<file path="config.mk">
export PLATFORM = asap7
export DESIGN_NAME = sync_bus_stable_capture
export DESIGN_NICKNAME = d
export VERILOG_FILES = /design/src/rtl/sync_bus_stable_capture.sv
export SDC_FILE = /design/constraint.sdc
export NUM_CORES = 1
export LEC_CHECK = 0
export BUFFER_PORTS_ARGS = -buffer_cell BUFx2_ASAP7_75t_R
export CORE_ASPECT_RATIO = 1.4
export CORE_MARGIN = 2
export CORE_UTILIZATION = 50
export CORNER = TC
export DETAILED_ROUTE_END_ITERATION = 7
export GPL_ROUTABILITY_DRIVEN = 0
export PLACE_DENSITY = 0.77
export SKIP_CTS_REPAIR_TIMING = 1
export SYNTH_ARGS = -nofsm -noshare
export SYNTH_HDL_FRONTEND = slang
export SYNTH_SLANG_ARGS = --single-unit
</file>
<file path="constraint.sdc">
# times in ps, capacitances in fF
create_clock -name clk -period 542 [get_ports clk]
set_input_delay 108.4 -clock clk [delete_from_list [all_inputs] [get_ports clk]]
set_output_delay 108.4 -clock clk [all_outputs]
set_load 1 [all_outputs]
</file>
<file path="src/rtl/sync_bus_stable_capture.sv">
// sync_bus_stable_capture: commits a synchronized bus word only after it has
// been held unchanged for STABLE_CYCLES clocks, and counts rejected transients.
//
// Ports:
//   clk         destination-domain clock
//   reset       synchronous, active-high reset
//   sync_in     raw synchronized bus (bits may settle on different cycles)
//   glitch_clr  clears glitch_cnt (wins over a glitch on the same edge)
//   data_out    last committed stable word
//   upd         one-cycle pulse on the edge data_out takes a new value
//   busy        high while a candidate word is being qualified
//   glitch_cnt  saturating count of abandoned candidates
module sync_bus_stable_capture #(
  parameter int DATAWTH       = 8,
  parameter int STABLE_CYCLES = 3,
  parameter int GLITCH_W      = 8
) (
  input  logic               clk,
  input  logic               reset,
  input  logic [DATAWTH-1:0] sync_in,
  input  logic               glitch_clr,
  output logic [DATAWTH-1:0] data_out,
  output logic               upd,
  output logic               busy,
  output logic [GLITCH_W-1:0] glitch_cnt
);

  if (STABLE_CYCLES < 2 || STABLE_CYCLES > 255) begin : g_bad_cfg
    $fatal(1, "STABLE_CYCLES must be in 2..255");
  end

  typedef enum logic {
    IDLE,
    SETTLE
  } state_t;

  // Count value at which the candidate has been seen STABLE_CYCLES times.
  localparam logic [7:0] LAST = 8'(STABLE_CYCLES - 1);

  localparam logic [GLITCH_W-1:0] G_MAX = '1;
  localparam logic [GLITCH_W-1:0] G_ONE = GLITCH_W'(1);

  state_t               state_q;
  state_t               state_d;
  logic [DATAWTH-1:0]   cand_q;
  logic [DATAWTH-1:0]   cand_d;
  logic [7:0]           cnt_q;
  logic [7:0]           cnt_d;
  logic [DATAWTH-1:0]   data_d;
  logic                 upd_d;
  logic [GLITCH_W-1:0]  glitch_d;
  logic                 glitch_hit;

  assign busy = (state_q == SETTLE);

  always_ff @(posedge clk) begin
    if (reset) begin
      state_q    <= IDLE;
      cand_q     <= '0;
      cnt_q      <= '0;
      data_out   <= '0;
      upd        <= 1'b0;
      glitch_cnt <= '0;
    end else begin
      state_q    <= state_d;
      cand_q     <= cand_d;
      cnt_q      <= cnt_d;
      data_out   <= data_d;
      upd        <= upd_d;
      glitch_cnt <= glitch_d;
    end
  end

  always_comb begin
    state_d    = state_q;
    cand_d     = cand_q;
    cnt_d      = cnt_q;
    data_d     = data_out;
    upd_d      = 1'b0;
    glitch_d   = glitch_cnt;
    glitch_hit = 1'b0;

    unique case (state_q)
      IDLE: begin
        if (sync_in != data_out) begin
          cand_d  = sync_in;
          cnt_d   = 8'd1;
          state_d = SETTLE;
        end
      end
      SETTLE: begin
        if (sync_in == cand_q) begin
          if (cnt_q == LAST) begin
            data_d  = cand_q;
            upd_d   = 1'b1;
            cnt_d   = 8'd0;
            state_d = IDLE;
          end else begin
            cnt_d = cnt_q + 8'd1;
          end
        end else begin
          glitch_hit = 1'b1;
          // Falling back to the committed word ends
          // qualification; anything else restarts it.
          if (sync_in == data_out) begin
            state_d = IDLE;
            cnt_d   = 8'd0;
          end else begin
            cand_d = sync_in;
            cnt_d  = 8'd1;
          end
        end
      end
      default: begin
        state_d = IDLE;
        cnt_d   = 8'd0;
      end
    endcase

    if (glitch_clr) begin
      glitch_d = '0;
    end else if (glitch_hit && glitch_cnt != G_MAX) begin
      glitch_d = glitch_cnt + G_ONE;
    end
  end

endmodule

</file>
After elaboration in Yosys (flattened, before gate mapping):

Index checks and enable logic that the tools add are counted.
Widths: inputs -> output; s select.

* memories kept: 0
* word-level logic and storage cells: 40
* bits in registers: 34
* bits of input ports: 11
* memory bits (writable): 0
* bits in read-only memories: 0
* output and inout port bits: 18
* latch bits: 0

* $mul: 0
* bitwise operators: 2
* $add $sub $neg: 2
* equal/unequal tests: 8
* $lt $le $gt $ge: 0
* divide/modulo/power cells: 0
* shifts and indexed selects: 0
* mux-type cells: 17
* reduce and logical (&&, ||, !) cells: 5

Operators by type and width (number)
* $mux 8: 6
* $pmux 8 s2: 2
* $add 8x1->8 const B: 2
* $eq 8x8->1: 2
* $eq 8x2->1 const B: 1
* $mux 1: 8
* $ne 8x8->1: 1
* $ne 8x8->1 const B: 1
* $ne 2x2->1 const B: 3
* $reduce_and 3->1: 2
* $reduce_or 3->1: 1
* $not 1->1: 2
* $pmux 1 s2: 1
* $reduce_or 2->1: 1
* $logic_and 1x1->1: 1

Depth between registers and ports, before layout:

Gate-level depths: netlist of the first run.

* word-level depth: 4
* depth in mapped cells: 7
* depth with buffers taken out: 5

Worst setup path before layout of the first run:

OpenSTA, ideal clock, no wires.

* path type: input-to-reg
* start point: input sync_in[6]
* end point: register data_out[2]
* library setup time: 20.1 ps
* required time: 521.9 ps
* stages: 6
* buffers on the path: 1
* slack: 234.3 ps
* arrival: 287.6 ps
* cell sequence: XNOR2x1 > OR4x1 > OR4x2 > BUFx6f > NAND2x1 > OA211x2

* cells in the longest elaborated chain, start to end: 2

Ends and longest elaborated chain
* start: declaration: line 20 `input logic [DATAWTH-1:0] sync_in,`
* $eq 8x8->1: line 92 `if (sync_in == cand_q) begin`
* $reduce_and 3->1 (no line)
* end signal: assignment: line 68 `data_out <= data_d;`
* end: declaration: line 22 `output logic [DATAWTH-1:0] data_out,`

No other way between the ends.
A chain may end at the register's enable or synchronous reset.

Final worst setup path of the first run:

* start point: input sync_in[5]
* end point: register cnt_q[4]

* cells in the longest elaborated chain, start to end: 3
* elaborated cells between the ends (all ways): 5
* those cells by class: eq/ne: 3; mux: 2

Ends and longest elaborated chain
* $eq 8x8->1: line 92
* $mux 8: line 92
* $pmux 8 s2: line 83 `unique case (state_q)`
* end signal: assignment: line 67 `cnt_q <= cnt_d;`
* end: declaration: line 47 `logic [7:0] cnt_q;`

Several ways; a longest one is shown, not always the timed one.

==> metrics.csv, run 1 <==
metric,value,unit
grt_usage,4.54,%
fin_skew,5.27,ps
n_antenna_cell,0,
nets,244,
pwr_density_cell,4520,nW/um^2
slew_headroom,61.5,%
area_growth,13.7,%
switchingPower,33.3,uW
clk_pin_slew,32,ps
drv_cap,0,
wl_per_cell,1.62,um
hold_path.class,reg -> reg,
p_int,108,uW
slowest_stage,AND3x1,
hp-start,glitch_cnt[7]$_SDFFE_PP0P_,
power,141,uW
max_stage_delay,79,ps
tritoncts,built,
synth_nets,216,
cts_sinks,34,
startpoint,sync_in[5],
whs_path_depth,1,
dp_hpwl,372,um
crit_type,in -> reg,
wl_m4,30,um
fmax,3.02,GHz
hold_slack,62.1,ps
drt_iter0_drc,28,
worstMarginPinSlew,123,ps
netlist_area,27.5,sq um
setup.worst_path.end_class,register,
clock_path_buffers,2,
crit_arrival,368,ps
fin_area,31.3,sq um
leakage,27.9,nW
hold_end,glitch_cnt[7]$_SDFFE_PP0P_,
synthCells,205,
crit_family,simple AND/OR/NAND/NOR gates,
m2_length,179,um
cp_max_fo,15,
gr-total-overflow,0,
yosys_warnings,1,
wl_m3,249,um
ys_seq_area_share,36.0,%
setup_tns,0,ps
dr.pass1.iters,4,
period_share,61.2,%
drc,0,
core,52.0,sq um
cts_buffers,5,
totalWireLength,477,um
finalSetupViolations,0,
grt_pass1_vias,1811,
grt_max_degree,19,
pin_count,29,
fp.dieH,12.8,um
htree_levels,2,
status,"finished, final reports clean",
clock_latency,52,ps
vias_per_cell,6.24,
drive_gt1_share,39.1,%
seqPwrFrac,54.2,%
cp.depth,6,
rsz0062_at_grt,no,
cp_num_buf_inv,1,
final_antenna_net_count,0,
crit_chain,BUFx2 > XOR2x2 > AND4x1 > AND3x1 > OA21x2 > OA211x2,
io_buffer_count,28,
r2r_setup_slack,223,ps
required,579,ps
ir_drop,0.930,mV
r2r-end,cnt_q[4]$_SDFFE_PP0P_,
route.vias.total,1840,
p_sw_share,23.5,%
avgSynthCellArea,0.134,sq um
ys_seq_elements,34,
design.die.area,131,sq um
grt_first_pass_wirelength,792,um
cts-root-buf,BUFx2,
combPwrFrac,11.2,%
pwr-share-clk,34.6,%
start_kind,input pin,
initial_utilization,52.9,%
place_area,30.5,sq um
dieWidth,10.3,um
period_minus_slack,331,ps
hold_violations,0,
r2r_start,data_out[0]$_SDFFE_PP0P_,
maxSlewViolCount,0,
ys_types,27,
layout_common_cells,"DFFHQNx1, BUFx2, INVx1",
num_rows,31,
layout_commonest_cell,DFFHQNx1,
r2r_cells,5,
## synth_stat cells
| master | count | area share [%] |
|---|---|---|
| NAND2x1 | 10 | 3.2 |
| INVx1 | 30 | 4.8 |
| OR3x1 | 8 | 2.5 |
| NOR3x1 | 1 | 0.58 |
| XNOR2x2 | 1 | 0.58 |
| AND4x1 | 4 | 1.5 |
| OR5x1 | 2 | 0.85 |
| OA211x2 | 25 | 11 |
| OR4x1 | 9 | 3.3 |
| AO21x1 | 11 | 3.5 |
| OR2x2 | 5 | 1.6 |
| BUFx6f | 2 | 1.1 |
| NAND2x2 | 1 | 0.53 |
| NOR2x1 | 5 | 1.6 |
| AND4x2 | 2 | 0.85 |
| AOI21x1 | 3 | 1.3 |
| BUFx12f | 1 | 0.95 |
| OR4x2 | 1 | 0.42 |
| XNOR2x1 | 8 | 5.1 |
| BUFx2 | 4 | 1.1 |
| OA21x2 | 4 | 1.5 |
| AND2x2 | 1 | 0.32 |
| AND3x1 | 6 | 1.9 |
| AOI211x1 | 2 | 1.3 |
| XOR2x2 | 16 | 9.3 |
| OAI21x1 | 9 | 3.8 |
| DFFHQNx1 | 34 | 36 |
## through the flow
step | worst slack, ps | utilization, % | cells
2_1_floorplan | 234 | - | 205
3_3_place_gp | 156 | 58.7 | 288
3_5_place_dp | 154 | 58.7 | 288
4_1_cts | 212 | 60.2 | 295
5_1_grt | 206 | 60.2 | 295
6_report | 211 | 60.2 | 295
## layer usage
layer  vias to the layer above  global-route usage, %  share of wire (%)
M1                         753                      -                  -
M5                           0                   1.64                3.4
M7                           -                      0                  0
M6                           0                      0                  0
M2                         989                   8.60                 38
M4                          24                   1.91                6.3
M3                          74                   9.82                 52
## layout make-up
cell class                 instances  area (sq um)
clock buffer                       7         0.773
multi-input combinational        134          15.4
inverter                          30          1.31
fill                             291          20.7
tap                               62          1.81
timing repair buffer              28          2.04
sequential                        34          9.91
## kinds of logic (layout without fill, tap and decap cells)
group | after synthesis | count (layout) | share of synthesized area, %
AND/OR/NAND/NOR | 55 | 55 | 19.2
buffers and inverters | 37 | 65 | 7.84
AO/OA/AOI/OAI | 54 | 54 | 21.9
flip-flops | 34 | 34 | 36.0
XOR/XNOR | 25 | 25 | 15.0
## power groups by stage
| stage | combinational [mW] | sequential, mW | clock, mW |
|---|---|---|---|
| after global placement | 0.0158 | 0.0798 | 0 |
| final | 0.0158 | 0.0766 | 0.0488 |
| after CTS | 0.0159 | 0.0767 | 0.0491 |
| after floorplan | 0.0124 | 0.0794 | 0 |
| after detailed placement | 0.0158 | 0.0798 | 0 |
| after global routing | 0.0165 | 0.0767 | 0.0516 |
## how the worst max path moves through the flow
stage	end	slack, ps
floorplan	data_out[2]$_SDFFE_PP0P_	234
global placement	cnt_q[6]$_SDFFE_PP0P_	156
detailed placement	cnt_q[4]$_SDFFE_PP0P_	154
CTS	cnt_q[4]$_SDFFE_PP0P_	212
global route	cnt_q[4]$_SDFFE_PP0P_	206
finish	cnt_q[4]$_SDFFE_PP0P_	211
## flip-flops by register name, summed over array words and instances, names as in the netlist
register and cells:
data_out 8, busy 1, glitch_cnt 8, cand_q 8, upd 1, cnt_q 8
Note: power is estimated with default switching activity, not from simulation.
==> run 2, diff against run 1 <==
==> constraint.sdc (replaced) <==
# times in ps, capacitances in fF
create_clock -name clk -period 305 [get_ports clk]
set_input_delay 61 -clock clk [delete_from_list [all_inputs] [get_ports clk]]
set_output_delay 61 -clock clk [all_outputs]
set_load 1 [all_outputs]
==> run 2 against run 1 <==
  * Non-clock buffer count grew 12
  * Die area is the same
  * Clock skew grew 0.11 ps
  * Sequential cell count is the same
  * Via count grew 5.5%
  * Critical path depth shrank 1
  * Critical path type is now reg -> reg
  * Clock-buffer cell count grew 1
  * Core utilization grew 2.8 points
  * Routed wire length grew 9.0%
  * Sequential share of layout area shrank 1.4 points
  * Clock power grew 140%
  * Critical endpoint is now data_out[5]$_SDFFE_PP0P_
==> metrics.csv, run 2 (synthesized netlist as in run 1, its figures left out) <==
metric,value,unit
grt_max_degree,18,
rsz0062_at_grt,no,
status,"finished, final reports clean",
slowest_stage,OR4x2,
finalSetupViolations,0,
pin_count,29,
max_stage_delay,73,ps
switchingPower,64.6,uW
n_antenna_cell,0,
dp_hpwl,407,um
period_share,95.4,%
clk_pin_slew,36,ps
m2_length,174,um
hold_slack,14.9,ps
p_int,217,uW
setup.worst_path.end_class,register,
combPwrFrac,10.5,%
crit_family,simple AND/OR/NAND/NOR gates,
multiInputGateArea,15.4,sq um
fmax,3.44,GHz
crit_chain,XNOR2x1 > OR4x1 > OR4x2 > OR2x2 > OA211x2,
grt_first_pass_wirelength,847,um
wl_m3,282,um
layout_commonest_cell,DFFHQNx1,
cts_sinks,34,
drt_iter0_drc,73,
grt_pass1_vias,1856,
grt_usage,4.98,%
clock_path_buffers,2,
wl_m4,39,um
register_area,9.91,sq um
pwr-share-clk,41.2,%
drive_gt1_share,42.3,%
fp.dieH,12.8,um
cts_buffers,5,
required,356,ps
dr.pass1.iters,3,
crit_type,reg -> reg,
setup_tns,0,ps
area_growth,19.0,%
crit_arrival,342,ps
io_buffer_count,28,
dieWidth,10.3,um
core,52.0,sq um
period_minus_slack,291,ps
design.die.area,131,sq um
cts-root-buf,BUFx2,
drc,0,
fillers,279,
num_rows,31,
maxSlewViolCount,0,
seqPwrFrac,48.2,%
pwr_density_cell,8600,nW/um^2
layout_common_cells,"DFFHQNx1, BUFx2, INVx1",
totalWireLength,520,um
nets,256,
worstMarginPinSlew,89.3,ps
p_sw_share,22.9,%
start_kind,register,
leakage,30.9,nW
power,282,uW
cp_max_fo,15,
drv_cap,0,
vias_per_cell,6.31,
clock_latency,54,ps
initial_utilization,52.9,%
route.vias.total,1942,
final_antenna_net_count,0,
wl_per_cell,1.69,um
slew_headroom,72.1,%
cp_num_buf_inv,0,
tritoncts,built,
htree_levels,2,
hold_path.class,in -> reg,
gr-total-overflow,0,
fin_skew,5.38,ps
hold_violations,0,
ir_drop,2.19,mV
==> run 2: worst reg2reg max path: cells and delay by family, from the launching register on <==
kind | cells | stage delay [ps]
AND/OR/NAND/NOR | 3 | 151
flip-flops | 1 | 71
AO/OA/AOI/OAI | 1 | 35
XOR/XNOR | 1 | 33
==> run 2: power groups by stage <==
stage	clock [mW]	combinational, mW	sequential, mW
2_1_floorplan	0	0.0220	0.141
3_3_place_gp	0	0.0291	0.142
3_5_place_dp	0	0.0293	0.142
4_1_cts	0.116	0.0296	0.136
5_1_grt	0.122	0.0308	0.136
6_report	0.116	0.0297	0.136
==> run 2: layout make-up <==
class,instances,share of cell area [%]
clock buffers,8,3.43
inverters,30,4.01
multi-input cells,134,47.2
flip-flops and latches,34,30.3
well taps,62,5.52
repair buffers,40,9.62
==> run 2: stage by stage <==
stage                     cell area [sq um]  util (%)  worst slack, ps  cells
after floorplan                        27.5         -             31.5    205
after global placement                 31.6      60.8             7.71    300
after detailed placement               31.6      60.8             5.33    300
after CTS                              32.7      63.0             15.6    308
after global routing                   32.7      63.0             9.00    308
final                                  32.7      63.0             14.1    308
==> run 2: worst paths after layout <==
check,slack [ps],endpoint,cells after the start,startpoint
worst min-delay path,15,glitch_cnt[7]$_SDFFE_PP0P_,2,glitch_clr
worst min register to register,62,glitch_cnt[7]$_SDFFE_PP0P_,1,glitch_cnt[7]$_SDFFE_PP0P_
worst max-delay path,14,data_out[5]$_SDFFE_PP0P_,5,cand_q[6]$_SDFFE_PP0P_
worst max register to register,14,data_out[5]$_SDFFE_PP0P_,5,cand_q[6]$_SDFFE_PP0P_
==> run 2: metal layers <==
metal / vias to the layer above / GRT usage, % / share of wire [%]
M1: 780 / - / -
M2: 1040 / 8.55 / 33
M3: 96 / 11.5 / 54
M4: 26 / 2.12 / 7.5
M5: 0 / 1.86 / 4.4
M6: 0 / 0 / 0
M7: - / 0 / 0
==> run 3, diff against run 2 <==
==> constraint.sdc (replaced) <==
# times in ps, capacitances in fF
create_clock -name clk -period 270 [get_ports clk]
set_input_delay 54 -clock clk [delete_from_list [all_inputs] [get_ports clk]]
set_output_delay 54 -clock clk [all_outputs]
set_load 1 [all_outputs]
==> run 3 against run 2 <==
  * Hold slack got worse by 5.8 ps
  * Clock skew increased by 0.76 ps
  * Sequential power increased by 13%
  * Largest power group unchanged
  * First-iteration DRC count decreased by 64%
  * Highest routed layer unchanged
  * Via count increased by 2.6%
  * The run now ends with negative setup slack unresolved
  * Combinational power increased by 18%
  * Sequential cell count unchanged
  * Global-route usage increased by 0.077 points
  * Die area unchanged
  * Final area increased by 4.8%
==> metrics.csv, run 3 (synthesized netlist as in run 1, its figures left out) <==
metric,value,unit
status,"complete, but fails checks",
clock_path_buffers,2,
pwr_density_cell,9300,nW/um^2
m2_length,189,um
vias_per_cell,6.13,
initial_utilization,52.9,%
p_int,246,uW
num_rows,31,
cts_buffers,5,
htree_levels,2,
pin_count,29,
worstMarginPinSlew,71.5,ps
drc,0,
tritoncts,built,
dp_hpwl,407,um
grt_pass1_vias,1926,
r2r_start,cand_q[6]$_SDFFE_PP0P_,
rsz0062_at_grt,yes,
hold_slack,9.06,ps
period_minus_slack,280,ps
fin_skew,6.14,ps
clk_pin_slew,35,ps
r2r_cells,6,
totalWireLength,523,um
slew_headroom,77.7,%
seqPwrFrac,48.0,%
drt_iter0_drc,26,
dr.pass1.iters,4,
dieWidth,10.3,um
wl_per_cell,1.61,um
area_growth,24.8,%
ir_drop,2.91,mV
cts_sinks,34,
n_antenna_cell,0,
hold_path.class,in -> reg,
maxSlewViolCount,0,
grt_max_degree,18,
drive_gt1_share,46.8,%
fp.dieH,12.8,um
core,52.0,sq um
period_share,104,%
route.vias.total,1992,
layout_commonest_cell,DFFHQNx1,
crit_type,reg -> reg,
layout_common_cells,"DFFHQNx1, BUFx2, INVx1",
fin_area,34.3,sq um
cts-root-buf,BUFx2,
hold_violations,0,
p_sw_share,22.8,%
cp_max_fo,7,
nets,273,
wl_m4,31,um
setup.worst_path.end_class,register,
drv_cap,0,
io_buffer_count,28,
final_antenna_net_count,0,
gr-total-overflow,0,
switchingPower,72.9,uW
clock_latency,54,ps
grt_first_pass_wirelength,878,um
fmax,3.57,GHz
wl_m3,276,um
grt_usage,5.06,%
r2r-end,data_out[7]$_SDFFE_PP0P_,
startpoint,cand_q[6]$_SDFFE_PP0P_,
crit_path_end,data_out[7]$_SDFFE_PP0P_,
power,319,uW
violations,negative setup slack,
finalSetupViolations,10,
fillers,303,
pwr-share-clk,41.1,%
combPwrFrac,11.0,%
place_area,33.2,sq um
r2r_setup_slack,-10,ps
whs_path_depth,2,
start_kind,register,
design.die.area,131,sq um
required,321,ps
setup_slack,-10.0,ps
leakage,34.4,nW
crit_arrival,331,ps
[run 3: cell types whose count changed in the layout (fill, tap and decap cells not counted), sizes merged]
cell / delta
BUF: +17
[run 3: cell type report]
cell class,count,area (sq um),share of cell area [%]
flip-flops and latches,34,9.91,28.9
repair buffers,57,4.69,13.7
multi-input cells,134,15.5,45.1
clock buffers,8,1.12,3.27
inverters,30,1.31,3.82
well taps,62,1.81,5.27
[run 3: layer usage]
| layer | global-route usage (%) | share of wire (%) | vias to the layer above |
|---|---|---|---|
| M1 | - | - | 814 |
| M2 | 10.0 | 36 | 1070 |
| M3 | 10.5 | 53 | 82 |
| M4 | 1.79 | 5.9 | 26 |
| M5 | 2.23 | 4.8 | 0 |
| M6 | 0 | 0 | 0 |
| M7 | 0 | 0 | - |
[run 3: power groups by stage]
stage | sequential, mW | combinational [mW] | clock, mW
finish | 0.153 | 0.0350 | 0.131
global route | 0.153 | 0.0365 | 0.136
CTS | 0.153 | 0.0349 | 0.131
detailed placement | 0.160 | 0.0347 | 0
global placement | 0.160 | 0.0344 | 0
floorplan | 0.159 | 0.0248 | 0
[run 3: worst min-delay path by stage]
stage	from	slack [ps]	end
floorplan	reset	49	cnt_q[0]$_SDFFE_PP0P_
global placement	glitch_cnt[7]$_SDFFE_PP0P_	62	glitch_cnt[7]$_SDFFE_PP0P_
detailed placement	glitch_cnt[7]$_SDFFE_PP0P_	64	glitch_cnt[7]$_SDFFE_PP0P_
CTS	glitch_clr	8	glitch_cnt[7]$_SDFFE_PP0P_
global route	glitch_clr	7	glitch_cnt[7]$_SDFFE_PP0P_
finish	glitch_clr	9	glitch_cnt[7]$_SDFFE_PP0P_
[run 3: worst max-delay path: stages, from the launching register on]
cell	delay (ps)
DFFHQNx1	70
XNOR2x1	31
OR4x1	43
OR4x2	50
BUFx6f	23
OR2x2	23
OA211x2	34
[run 3: metrics by stage]
stage | cells | utilization (%) | TNS [ps] | setup WS [ps]
final | 325 | 66.0 | -46.8 | -10.0
after detailed placement | 317 | 63.8 | -195 | -14.0
after global routing | 325 | 66.0 | -98.1 | -12.6
after CTS | 325 | 66.0 | -42.0 | -8.47
after global placement | 317 | 63.8 | -169 | -13.1
after floorplan | 205 | - | -4.13 | -1.40
